File: src/rtl/lfsr_pkg.sv
// Shared constants and the LFSR step function for the keystream blocks.
package lfsr_pkg;

    localparam int unsigned LFSR_W = 8;

    // Fibonacci taps for x^8 + x^6 + x^5 + x^4 + 1
    localparam int unsigned TAP_A = 7;
    localparam int unsigned TAP_B = 5;
    localparam int unsigned TAP_C = 4;
    localparam int unsigned TAP_D = 3;

    localparam logic [LFSR_W-1:0] DEFAULT_SEED = 8'h41;

    // FSM encodings kept as plain constants for legacy tooling
    localparam logic [0:0] ST_RUN        = 1'b0;
    localparam logic [0:0] ST_SEED_DRAIN = 1'b1;

    // One LFSR step: shift left, feedback into bit 0
    function automatic logic [LFSR_W-1:0] lfsr_next(input logic [LFSR_W-1:0] q);
        logic fb;
        fb = q[TAP_A] ^ q[TAP_B] ^ q[TAP_C] ^ q[TAP_D];
        return {q[LFSR_W-2:0], fb};
    endfunction

endpackage

File: src/rtl/lfsr8_core.sv
// 8-bit keystream LFSR with seed load and zero-seed substitution.
module lfsr8_core
    import lfsr_pkg::*;
#(
    parameter logic [LFSR_W-1:0] SEED_INIT = DEFAULT_SEED
) (
    input  logic              clk,
    input  logic              rst_n,
    input  logic              step,
    input  logic              load,
    input  logic [LFSR_W-1:0] seed,
    output logic [LFSR_W-1:0] state,
    output logic              err_zero_seed
);

    // Load wins over step; a zero seed would lock the LFSR, so substitute the default
    always_ff @(posedge clk or negedge rst_n) begin
        if (!rst_n) begin
            state         <= SEED_INIT;
            err_zero_seed <= 1'b0;
        end else if (load) begin
            if (seed == '0) begin
                state         <= SEED_INIT;
                err_zero_seed <= 1'b1;
            end else begin
                state         <= seed;
                err_zero_seed <= 1'b0;
            end
        end else if (step) begin
            state <= lfsr_next(state);
        end
    end

endmodule

File: src/rtl/lfsr_keystream_arbiter.sv
// Round-robin sharing of one LFSR keystream between NREQ byte requesters.
module lfsr_keystream_arbiter
    import lfsr_pkg::*;
#(
    parameter int unsigned       NREQ         = 4,
    parameter int unsigned       IDW          = 2,
    parameter logic [LFSR_W-1:0] DEFAULT_SEED = lfsr_pkg::DEFAULT_SEED
) (
    input  logic              clk,
    input  logic              rst_n,
    input  logic              seed_valid,
    input  logic [7:0]        seed_data,
    output logic              seed_ready,
    input  logic [NREQ-1:0]   req_valid,
    input  logic [NREQ*8-1:0] req_data,
    output logic [NREQ-1:0]   req_ready,
    output logic              out_valid,
    output logic [7:0]        out_data,
    output logic [IDW-1:0]    out_id,
    input  logic              out_ready,
    output logic [7:0]        lfsr_state,
    output logic              err_zero_seed
);

    logic [0:0]      state;
    logic [0:0]      state_nxt;
    logic [IDW-1:0]  rr_ptr;
    logic            slot_free_c;
    logic            grant_en_c;
    logic            grant_found_c;
    logic [NREQ-1:0] grant_oh_c;
    logic [IDW-1:0]  grant_idx_c;
    logic [7:0]      grant_data_c;

    assign slot_free_c = !out_valid || out_ready;

    // Rotating priority: first valid index at or after rr_ptr, then wrap from 0
    always_comb begin
        grant_found_c = 1'b0;
        grant_oh_c    = '0;
        grant_idx_c   = '0;
        grant_data_c  = '0;
        for (int i = 0; i < NREQ; i++) begin
            if (!grant_found_c && req_valid[i] && (IDW'(i) >= rr_ptr)) begin
                grant_found_c = 1'b1;
                grant_oh_c[i] = 1'b1;
                grant_idx_c   = IDW'(i);
                grant_data_c  = req_data[i*8 +: 8];
            end
        end
        for (int i = 0; i < NREQ; i++) begin
            if (!grant_found_c && req_valid[i]) begin
                grant_found_c = 1'b1;
                grant_oh_c[i] = 1'b1;
                grant_idx_c   = IDW'(i);
                grant_data_c  = req_data[i*8 +: 8];
            end
        end
    end

    // Seed has priority over bytes; wait in SEED_DRAIN while the output slot is blocked
    always_comb begin
        state_nxt  = state;
        seed_ready = 1'b0;
        grant_en_c = 1'b0;
        case (state)
            ST_RUN: begin
                if (seed_valid) begin
                    if (slot_free_c) begin
                        seed_ready = 1'b1;
                    end else begin
                        state_nxt = ST_SEED_DRAIN;
                    end
                end else if (slot_free_c && grant_found_c) begin
                    grant_en_c = 1'b1;
                end
            end
            ST_SEED_DRAIN: begin
                if (!seed_valid) begin
                    state_nxt = ST_RUN;
                end else if (slot_free_c) begin
                    seed_ready = 1'b1;
                    state_nxt  = ST_RUN;
                end
            end
            default: state_nxt = ST_RUN;
        endcase
        req_ready = grant_en_c ? grant_oh_c : '0;
    end

    // FSM state register
    always_ff @(posedge clk or negedge rst_n) begin
        if (!rst_n) begin
            state <= ST_RUN;
        end else begin
            state <= state_nxt;
        end
    end

    // Output slot and round-robin pointer
    always_ff @(posedge clk or negedge rst_n) begin
        if (!rst_n) begin
            out_valid <= 1'b0;
            out_data  <= '0;
            out_id    <= '0;
            rr_ptr    <= '0;
        end else if (grant_en_c) begin
            out_valid <= 1'b1;
            out_data  <= grant_data_c ^ lfsr_state;
            out_id    <= grant_idx_c;
            rr_ptr    <= (grant_idx_c == IDW'(NREQ - 1)) ? '0 : grant_idx_c + IDW'(1);
        end else if (out_ready) begin
            out_valid <= 1'b0;
        end
    end

    lfsr8_core #(
        .SEED_INIT (DEFAULT_SEED)
    ) u_lfsr (
        .clk           (clk),
        .rst_n         (rst_n),
        .step          (grant_en_c),
        .load          (seed_valid && seed_ready),
        .seed          (seed_data),
        .state         (lfsr_state),
        .err_zero_seed (err_zero_seed)
    );

endmodule
File: config.mk
export PLATFORM = asap7
export DESIGN_NAME = lfsr_keystream_arbiter
export DESIGN_NICKNAME = d
export VERILOG_FILES = /design/src/rtl/lfsr_pkg.sv /design/src/rtl/lfsr8_core.sv /design/src/rtl/lfsr_keystream_arbiter.sv
export SDC_FILE = /design/constraint.sdc
export NUM_CORES = 1
export LEC_CHECK = 0
export BUFFER_PORTS_ARGS = -buffer_cell BUFx2_ASAP7_75t_R
export CAP_MARGIN = 15
export CORE_AREA = 3 3 10.4 10.6
export CORNER = TC
export DETAILED_ROUTE_END_ITERATION = 10
export DIE_AREA = 0 0 13.4 13.6
export MAX_ROUTING_LAYER = M5
export PLACE_DENSITY = 0.94
export RECOVER_POWER = 25
export SYNTH_ARGS = -nofsm -noshare
export SYNTH_HDL_FRONTEND = slang
export SYNTH_SLANG_ARGS = --single-unit
File: constraint.sdc
# times in ps, capacitances in fF
create_clock -name clk -period 700 [get_ports clk]
set_input_delay 35 -clock clk [delete_from_list [all_inputs] [get_ports clk]]
set_output_delay 35 -clock clk [all_outputs]
set_load 3 [all_outputs]
==> impl_metrics.toml, run 1 <==
[floorplan]
die_height_um = 13.6
die_area_um2 = 182
std_cell_rows = 27
io_pins = 73
coreArea_um2 = 53.5
initial_utilization = 0.545
die_x_um = 13.4

[routing]
ant_nets = 0
viasPerCell = 6.83
drcViolationCount = 0
finalWirelength_um = 821
drtIter0Drc = 58
wl_per_cell_um = 2.27
vias = 2466
drtPass1Iterations = 3

[logic_synthesis]
avgSynthCellArea_um2 = 0.133
netlist_area_um2 = 29.2
async_flop_share = 1.00
ys_types = 33
yosysSeqAreaShare = 0.299
syn_inst = 220
synth_warnings = 1
synth_seq_cells = 23
synthFlopType = "DFFASRHQNx1"

[cts]
clockRootBuffer = "BUFx2"
clock_path_buffers = 2
ctsResizeCount = 0
clk_latency_ps = 49
clk_pin_slew_ps = 40
numCtsBuffers = 3
hold_buffers = 1
ctsHtreeMaxLevel = 1
tritoncts = "done"
cts.sinks = 23
cts_setup_buffers = 0

[timing]
setup_tns_ps = 0
worst_slack_ps = 273
max_slew_margin = 0.299
fin_crit_sh = 0.609
finalClockSkew_ps = 4.72
worst_pin_slew_ps = 224
fmax_ghz = 2.34
finalMaxSlewViolations = 0
min_period_ps = 427
hold_viol = 0
rsz0062_at_grt = "no"
setup_viol = 0

[worst_setup_path]
criticalPathCategory = "flop to output pin"
reg2reg_depth = 5
crit_path_start_kind = "flop"
reg2reg_to = "out_data[0]"
crit_fanout = 19
required_ps = 665
critPathCaptureType = "output pin"
r2r_setup_slack_ps = 301
r2r_start = "rr_ptr[0]"
crit_arrival_ps = 392

[global_route]
grt_pass1_vias = 2306
grt_usage = 0.0687
grt_max_degree = 28
grt.overflow.total = 0
grt_pass1_wl_um = 1220

[pwr]
p_total_w = 0.000196
pwr_density_cell_nw_per_um2 = 5470
p_leak_nw = 23.8
max-vdd-ir-drop_mv = 1.33

[run]
maxCapViolations = 0

[placement]
portBuffers = 72
dpl.cell_count = 354
place_congestion = 0.618
post-dp-hpwl_um = 671
pre_cts_ws_ps = 314

[outcome]
status = "finished clean"

[finish]
fin_cells = 361
final_common_cell = "BUFx2"
n_antenna_cell = 0
areaGrowthSynthToFinish_pct = 22.9
final_cell_mix = "BUFx2, INVx1, AND2x2, DFFASRHQNx1, TIEHIx1"
nets = 356
drive_gt1_frac = 0.440

[min_path]
holdCritPathClass = "primary input to flop"
holdPathStages = 2
hold_end = "u_lfsr.state[7]"
hold_start = "seed_data[7]"
## state kept, by name, summed over array words and instances, names as in the netlist
signal and cells:
out_data 8, u_lfsr.state 8, out_id 2, rr_ptr 2, out_valid 1, state 1, u_lfsr.err_zero_seed 1
## worst max-delay path by stage
stage	start	end	slack, ps	cells past startpoint
global route	rr_ptr[0]	req_ready[2]	264	4
floorplan	rr_ptr[1]	out_data[3]	427	7
global placement	rr_ptr[0]	out_data[0]	320	5
CTS	rr_ptr[0]	req_ready[2]	279	4
finish	rr_ptr[0]	req_ready[2]	273	4
detailed placement	rr_ptr[0]	out_data[0]	314	5
## metrics by stage
step | area (um^2) | utilization | hold WS [ps]
floorplan | 30.2 | - | 8.33
global placement | 35.4 | 0.661 | 55.5
detailed placement | 35.4 | 0.661 | 55.4
CTS | 35.7 | 0.667 | 0.0460
global route | 35.9 | 0.670 | 0.604
finish | 35.9 | 0.670 | 1.13
## cell type report
| cell class | instances | area, um^2 |
|---|---|---|
| clock buffer | 4 | 0.292 |
| tie | 23 | 1.01 |
| fill | 296 | 17.7 |
| sequential | 23 | 8.72 |
| timing repair buffer | 75 | 5.47 |
| inverter | 29 | 1.27 |
| tap | 54 | 1.57 |
| multi-input combinational | 153 | 17.6 |
## per-layer routing
| metal | track usage | vias up | wire length [um] |
|---|---|---|---|
| M1 | - | 921 | - |
| M7 | - | - | 0 |
| M2 | 0.104 | 1286 | 260 |
| M3 | 0.102 | 209 | 369 |
| M4 | 0.0278 | 50 | 121 |
| M5 | 0.0242 | 0 | 69 |
| M6 | - | 0 | 0 |
## report_power, final
part           internal (W)  switching, W  leakage [nW]
logic             0.0000526     0.0000570          19.4
clock network    0.00000585     0.0000119         0.273
registers         0.0000521     0.0000166          4.10
total              0.000111     0.0000856          23.8
## kinds of logic after synthesis
kind of cell,Yosys count,share of synthesized area
compound gates,70,0.319
flops,23,0.299
other cells,1,0.00150
xor+xnor,3,0.0165
buf+inv,43,0.0984
simple gates,80,0.266
## cell usage after synthesis (all sizes together), types with 2 or more instances
| cell | count | share of area |
|---|---|---|
| INV | 29 | 0.043 |
| AND2 | 26 | 0.078 |
| DFFASRHQN | 23 | 0.30 |
| AO21 | 16 | 0.048 |
| NAND2 | 16 | 0.048 |
| BUF | 14 | 0.055 |
| AOI21 | 11 | 0.044 |
| AND4 | 9 | 0.031 |
| OA31 | 9 | 0.067 |
| OA211 | 8 | 0.032 |
| OR2 | 7 | 0.024 |
| OAI21 | 6 | 0.024 |
| AOI211 | 5 | 0.030 |
| NOR3 | 5 | 0.027 |
| AO22 | 4 | 0.018 |
| AOI22 | 4 | 0.020 |
| NOR2 | 4 | 0.012 |
| OAI22 | 4 | 0.020 |
| OR3 | 4 | 0.012 |
| OR5 | 4 | 0.016 |
| OR4 | 3 | 0.011 |
| XNOR2 | 3 | 0.016 |
| AND3 | 2 | 0.0060 |
## worst max-delay path, cell delays in order, from the launching register on
cell         delay [ps]
DFFASRHQNx1         137
AO21x1               36
AOI221x1             84
AND2x2               55
BUFx2                26
Power figures use the tool's default switching activity.
==> run 2: changes to the inputs <==
Settings changed: ABC_AREA from default to 1, CORE_AREA 3 3 10.4 10.6 to 3 3 11.4 11.6, DIE_AREA 0 0 13.4 13.6 to 0 0 14.4 14.6, PLACE_DENSITY 0.94 to 0.91.
Clock period 700 ps to 444 ps, I/O delays scaled along.
==> run 2 against run 1 <==
Global-route usage increased by 0.53 points. Die area grew 15%. Sequential power up 53%. Clock skew grew 0.73 ps. Synthesized area is 28% higher. Design area rose by 29%. Count of clock-buffer cells in the layout stayed put. Largest power group unchanged. Highest routed layer unchanged.
==> impl_metrics.toml, run 2 <==
[outcome]
status = "finished clean"

[worst_setup_path]
crit_path_start = "rr_ptr[1]"
crit_fanout = 17
criticalPathCategory = "flop to output pin"
critPathCaptureType = "output pin"
r2r_start = "rr_ptr[1]"
reg2reg_to = "u_lfsr.state[0]"
reg2reg_depth = 11
r2r_setup_slack_ps = 68
crit_path_start_kind = "flop"
crit_arrival_ps = 398
required_ps = 422
cp-endpoint = "req_ready[2]"

[logic_synthesis]
yosysTopAreaCell = "DFFASRHQNx1"
ys_top_cells_by_area = "DFFASRHQNx1, NAND2x1, NOR2x1"
async_flop_share = 1.00
yosysMostFrequentCell = "NAND2x1"
syn_inst = 330
avgSynthCellArea_um2 = 0.114
synthFlopType = "DFFASRHQNx1"
synth_top_area_share = 0.233
ys_types = 27
synth_seq_cells = 23
yosysSeqAreaShare = 0.233
synth_warnings = 1
netlist_area_um2 = 37.5
synth_commonest_cells = "NAND2x1, INVx1, NOR2x1, DFFASRHQNx1, OAI21x1"

[timing]
worst_pin_slew_ps = 106
setup_tns_ps = 0
fin_crit_sh = 0.947
min_period_ps = 420
finalMaxSlewViolations = 0
hold_viol = 0
rsz0062_at_grt = "no"
fmax_ghz = 2.38
finalClockSkew_ps = 5.44
setup_viol = 0
max_slew_margin = 0.670

[cts]
clk_latency_ps = 50
numCtsBuffers = 3
ctsResizeCount = 0
clock_path_buffers = 2
cts.sinks = 23
clk_pin_slew_ps = 41
tritoncts = "done"
clockRootBuffer = "BUFx2"
ctsHtreeMaxLevel = 1

[floorplan]
die_height_um = 14.6
initial_utilization = 0.553
std_cell_rows = 30
io_pins = 73
coreArea_um2 = 67.8
die_x_um = 14.4
die_area_um2 = 210

[global_route]
grt_usage = 0.0739
grt_pass1_wl_um = 1550
grt_max_degree = 22
grt.overflow.total = 0
grt_pass1_vias = 2966

[routing]
finalWirelength_um = 998
wl_m4_um = 125
wl_per_cell_um = 2.00
viasPerCell = 6.09
drcViolationCount = 0
drtPass1Iterations = 4
ant_nets = 0
route.m3.wl_um = 459
drtIter0Drc = 53
wl_m2_um = 346
vias = 3035

[min_path]
holdCritPathClass = "primary input to flop"

[pwr]
max-vdd-ir-drop_mv = 2.40
p_leak_nw = 31.6
pwr_density_cell_nw_per_um2 = 9200

[finish]
final_common_cell = "BUFx2"
reg_top3 = "out_data x8, u_lfsr.state x8"
areaGrowthSynthToFinish_pct = 23.8
final_cell_mix = "BUFx2, NAND2x1, INVx1, NOR2x1"
nets = 487
n_antenna_cell = 0
drive_gt1_frac = 0.288
fin_area_um2 = 46.4

[placement]
post-dp-hpwl_um = 842
dpl-instance-area_um2 = 45.1
portBuffers = 72
place_congestion = 0.618

[run]
maxCapViolations = 0
==> run 2: cell types whose count changed in the layout (fill, tap and decap cells not counted), moves of 7 or more <==
cell     delta
AND4x1      -8
OA31x2      -9
NOR2x1     +47
OAI21x1    +17
NAND3x1    +12
AOI21x1     +7
AND2x2     -16
NAND2x1    +51
INVx1      +30
OA211x2     -8
NOR3x1      +8
==> run 2: logic make-up (layout without fill, tap and decap cells) <==
logic type / Yosys count / after routing / synth area share
flops: 23 / 23 / 0.233
buf+inv: 69 / 155 / 0.0961
compound gates: 59 / 59 / 0.177
other cells: 1 / 23 / 0.00117
xor+xnor: 3 / 3 / 0.0128
simple gates: 175 / 175 / 0.481
==> run 2: what timing repair did <==
item                       in CTS  in global routing
hold buffers                   10                  0
setup buffers                   2                  0
setup endpoints to repair       2                  0
hold endpoints to repair       28                  0
==> run 2: critical path, stage by stage (launching register included) <==
cell and delay, ps:
DFFASRHQNx1 85, BUFx3 33, OAI21x1 12, INVx1 23
NOR3x1 33, NAND3x2 37, INVx2 12, AOI21x1 19
BUFx6f 33, OA21x2 31, BUFx2 26
==> run 2: routing by layer <==
metal / part of all wire / GRT usage
M6: 0 / -
M5: 0.067 / 0.0204
M4: 0.13 / 0.0274
M2: 0.35 / 0.117
M3: 0.46 / 0.112
M7: 0 / -
==> run 2: report_power, final <==
| part | leakage, nW | switching (W) | total (W) | internal, W |
|---|---|---|---|---|
| Sequential | 3.96 | 0.0000189 | 0.000105 | 0.0000864 |
| Combinational | 27.2 | 0.000179 | 0.000286 | 0.000107 |
| Clock | 0.512 | 0.0000191 | 0.0000355 | 0.0000164 |
==> run 2: cell type report <==
cell class / count / area [um^2]
fill: 357 / 21.4
inverter: 62 / 2.76
tap: 60 / 1.75
clock buffer: 4 / 0.423
sequential: 23 / 8.72
multi-input combinational: 237 / 25.1
tie: 23 / 1.01
timing repair buffer: 89 / 6.65
==> run 2: metrics by stage <==
| stage | utilization | worst slack, ps | hold slack, ps | cells | power (W) |
|---|---|---|---|---|---|
| 2_1_floorplan | - | 71.3 | -4.47 | 352 | 0.000329 |
| 4_1_cts | 0.685 | 25.7 | 1.69 | 498 | 0.000429 |
| 6_report | 0.685 | 23.6 | 1.29 | 498 | 0.000427 |
| 5_1_grt | 0.685 | 9.13 | 1.04 | 498 | 0.000445 |
| 3_5_place_dp | 0.665 | 47.0 | 42.0 | 482 | 0.000389 |
| 3_3_place_gp | 0.665 | 54.4 | 40.6 | 482 | 0.000385 |
==> run 2: worst min path at each step <==
stage,start,endpoint,cells past startpoint
after detailed placement,rst_n,out_id[0],1
after floorplan,rst_n,u_lfsr.state[0],0
after CTS,req_data[19],out_data[3],4
final,req_data[19],out_data[3],4
after global placement,rst_n,out_data[0],1
after global routing,seed_data[3],u_lfsr.state[3],4
==> run 3: changes to the inputs <==
Settings changed: SETUP_SLACK_MARGIN from default to 30.0.
==> run 3 against run 2 <==
Sequential power is essentially flat. Flip-flop and latch count is the same. Maximum frequency grew 5.3%. Design area grew 1.5%. Worst hold slack gained 0.39 ps. Cell count grew 1.6%. Register-to-register slack gained 7 ps. Clock power is essentially flat.
==> impl_metrics.toml, run 3 (synthesis gave the netlist of run 2 again) <==
[floorplan]
io_pins = 73
die_height_um = 14.6
coreArea_um2 = 67.8
die_x_um = 14.4
initial_utilization = 0.553
std_cell_rows = 30
die_area_um2 = 210

[pwr]
p_leak_nw = 32.9
max-vdd-ir-drop_mv = 2.44
pwr_density_cell_nw_per_um2 = 9220

[global_route]
grt.overflow.total = 0
grt_pass1_wl_um = 1550
grt_pass1_vias = 2972
grt_max_degree = 22
grt_usage = 0.0739

[cts]
clockRootBuffer = "BUFx2"
clk_pin_slew_ps = 41
ctsHtreeMaxLevel = 1
ctsResizeCount = 0
clock_path_buffers = 2
tritoncts = "done"
cts.sinks = 23
numCtsBuffers = 3
clk_latency_ps = 50

[finish]
drive_gt1_frac = 0.300
reg_top3 = "out_data x8, u_lfsr.state x8"
nFillCells = 354
final_cell_mix = "BUFx2, NAND2x1, INVx1, NOR2x1"
areaGrowthSynthToFinish_pct = 25.7
n_antenna_cell = 0
final_common_cell = "BUFx2"
nets = 495

[timing]
finalClockSkew_ps = 5.26
min_period_ps = 399
max_slew_margin = 0.677
worst_pin_slew_ps = 104
setup_tns_ps = 0
finalMaxSlewViolations = 0
setup_viol = 0
worst_slack_ps = 44.8
rsz0062_at_grt = "no"
fin_crit_sh = 0.899
hold_viol = 0
fmax_ghz = 2.50

[min_path]
holdCritPathClass = "primary input to asynchronous set/reset pin"

[worst_setup_path]
critPathCaptureType = "output pin"
r2r_setup_slack_ps = 74
crit_path_start_kind = "flop"
criticalPathCategory = "flop to output pin"
slowest_stage = "DFFASRHQNx1"
required_ps = 422
crit_fanout = 17
crit_arrival_ps = 377
crit_chain = "BUFx3 > NAND2x2 > OAI21x1 > NOR3x1 > NAND3x2 > INVx2 > AOI21x1 > BUFx6f > OA21x2 > BUFx2"
slowest_delay_ps = 66

[routing]
wl_m2_um = 345
viasPerCell = 6.20
drtIter0Drc = 56
wl_m4_um = 130
ant_nets = 0
drtPass1Iterations = 4
drcViolationCount = 0
wl_per_cell_um = 1.99
route.m3.wl_um = 463
vias = 3139
finalWirelength_um = 1010

[run]
maxCapViolations = 0

[placement]
post-dp-hpwl_um = 842
portBuffers = 72
pre_cts_ws_ps = 47.0
place_congestion = 0.618

[outcome]
status = "finished clean"
[run 3: layer usage]
metal | global-route usage | vias up | part of all wire
M1 | - | 1227 | -
M2 | 0.115 | 1638 | 0.34
M3 | 0.112 | 226 | 0.46
M4 | 0.0283 | 48 | 0.13
M5 | 0.0204 | 0 | 0.068
M6 | - | 0 | 0
M7 | - | - | 0
[run 3: worst paths after layout]
check | startpoint | cells past startpoint | endpoint
setup / recovery | rr_ptr[1] | 10 | req_ready[2]
hold / removal | rst_n | 4 | u_lfsr.state[0]
setup reg to reg | rr_ptr[1] | 13 | out_data[4]
hold reg to reg | u_lfsr.state[2] | 1 | u_lfsr.state[2]
max in group asynchronous | rst_n | 5 | rr_ptr[1]
min in group clk | req_data[19] | 4 | out_data[3]
[run 3: report_power, final]
group / switching [W] / internal (W) / leakage [nW] / total, W
Clock: 0.0000192 / 0.0000164 / 0.512 / 0.0000356
Sequential: 0.0000164 / 0.0000863 / 3.96 / 0.000103
Combinational: 0.000183 / 0.000113 / 28.4 / 0.000296
[run 3: cell type report]
class | count | area [um^2] | share of cell area
multi-input combinational | 237 | 25.1 | 0.533
sequential | 23 | 8.72 | 0.185
timing repair buffer | 97 | 7.35 | 0.156
inverter | 62 | 2.76 | 0.0585
tap | 60 | 1.75 | 0.0371
tie | 23 | 1.01 | 0.0213
clock buffer | 4 | 0.423 | 0.00897
[run 3: stage by stage]
step	hold WS (ps)	utilization	cell area, um^2	std cells	total power (W)
final	1.68	0.695	47.1	506	0.000434
after global placement	40.6	0.665	45.1	482	0.000385
after floorplan	-4.47	-	38.4	352	0.000329
after global routing	1.04	0.695	47.1	506	0.000453
after detailed placement	42.0	0.665	45.1	482	0.000389
after CTS	1.69	0.686	46.5	499	0.000431
[run 3: worst max-delay path, delay by kind of cell, from the launching register on]
family | cells | cell delay (ps)
buf+inv | 4 | 97
simple gates | 3 | 81
compound gates | 3 | 78
flops | 1 | 66
[run 3: timing repair]
item,in CTS,in global routing
setup endpoints to repair,3,2
pin swaps,1,1
setup buffers,3,7
hold buffers,10,0
hold endpoints to repair,28,0
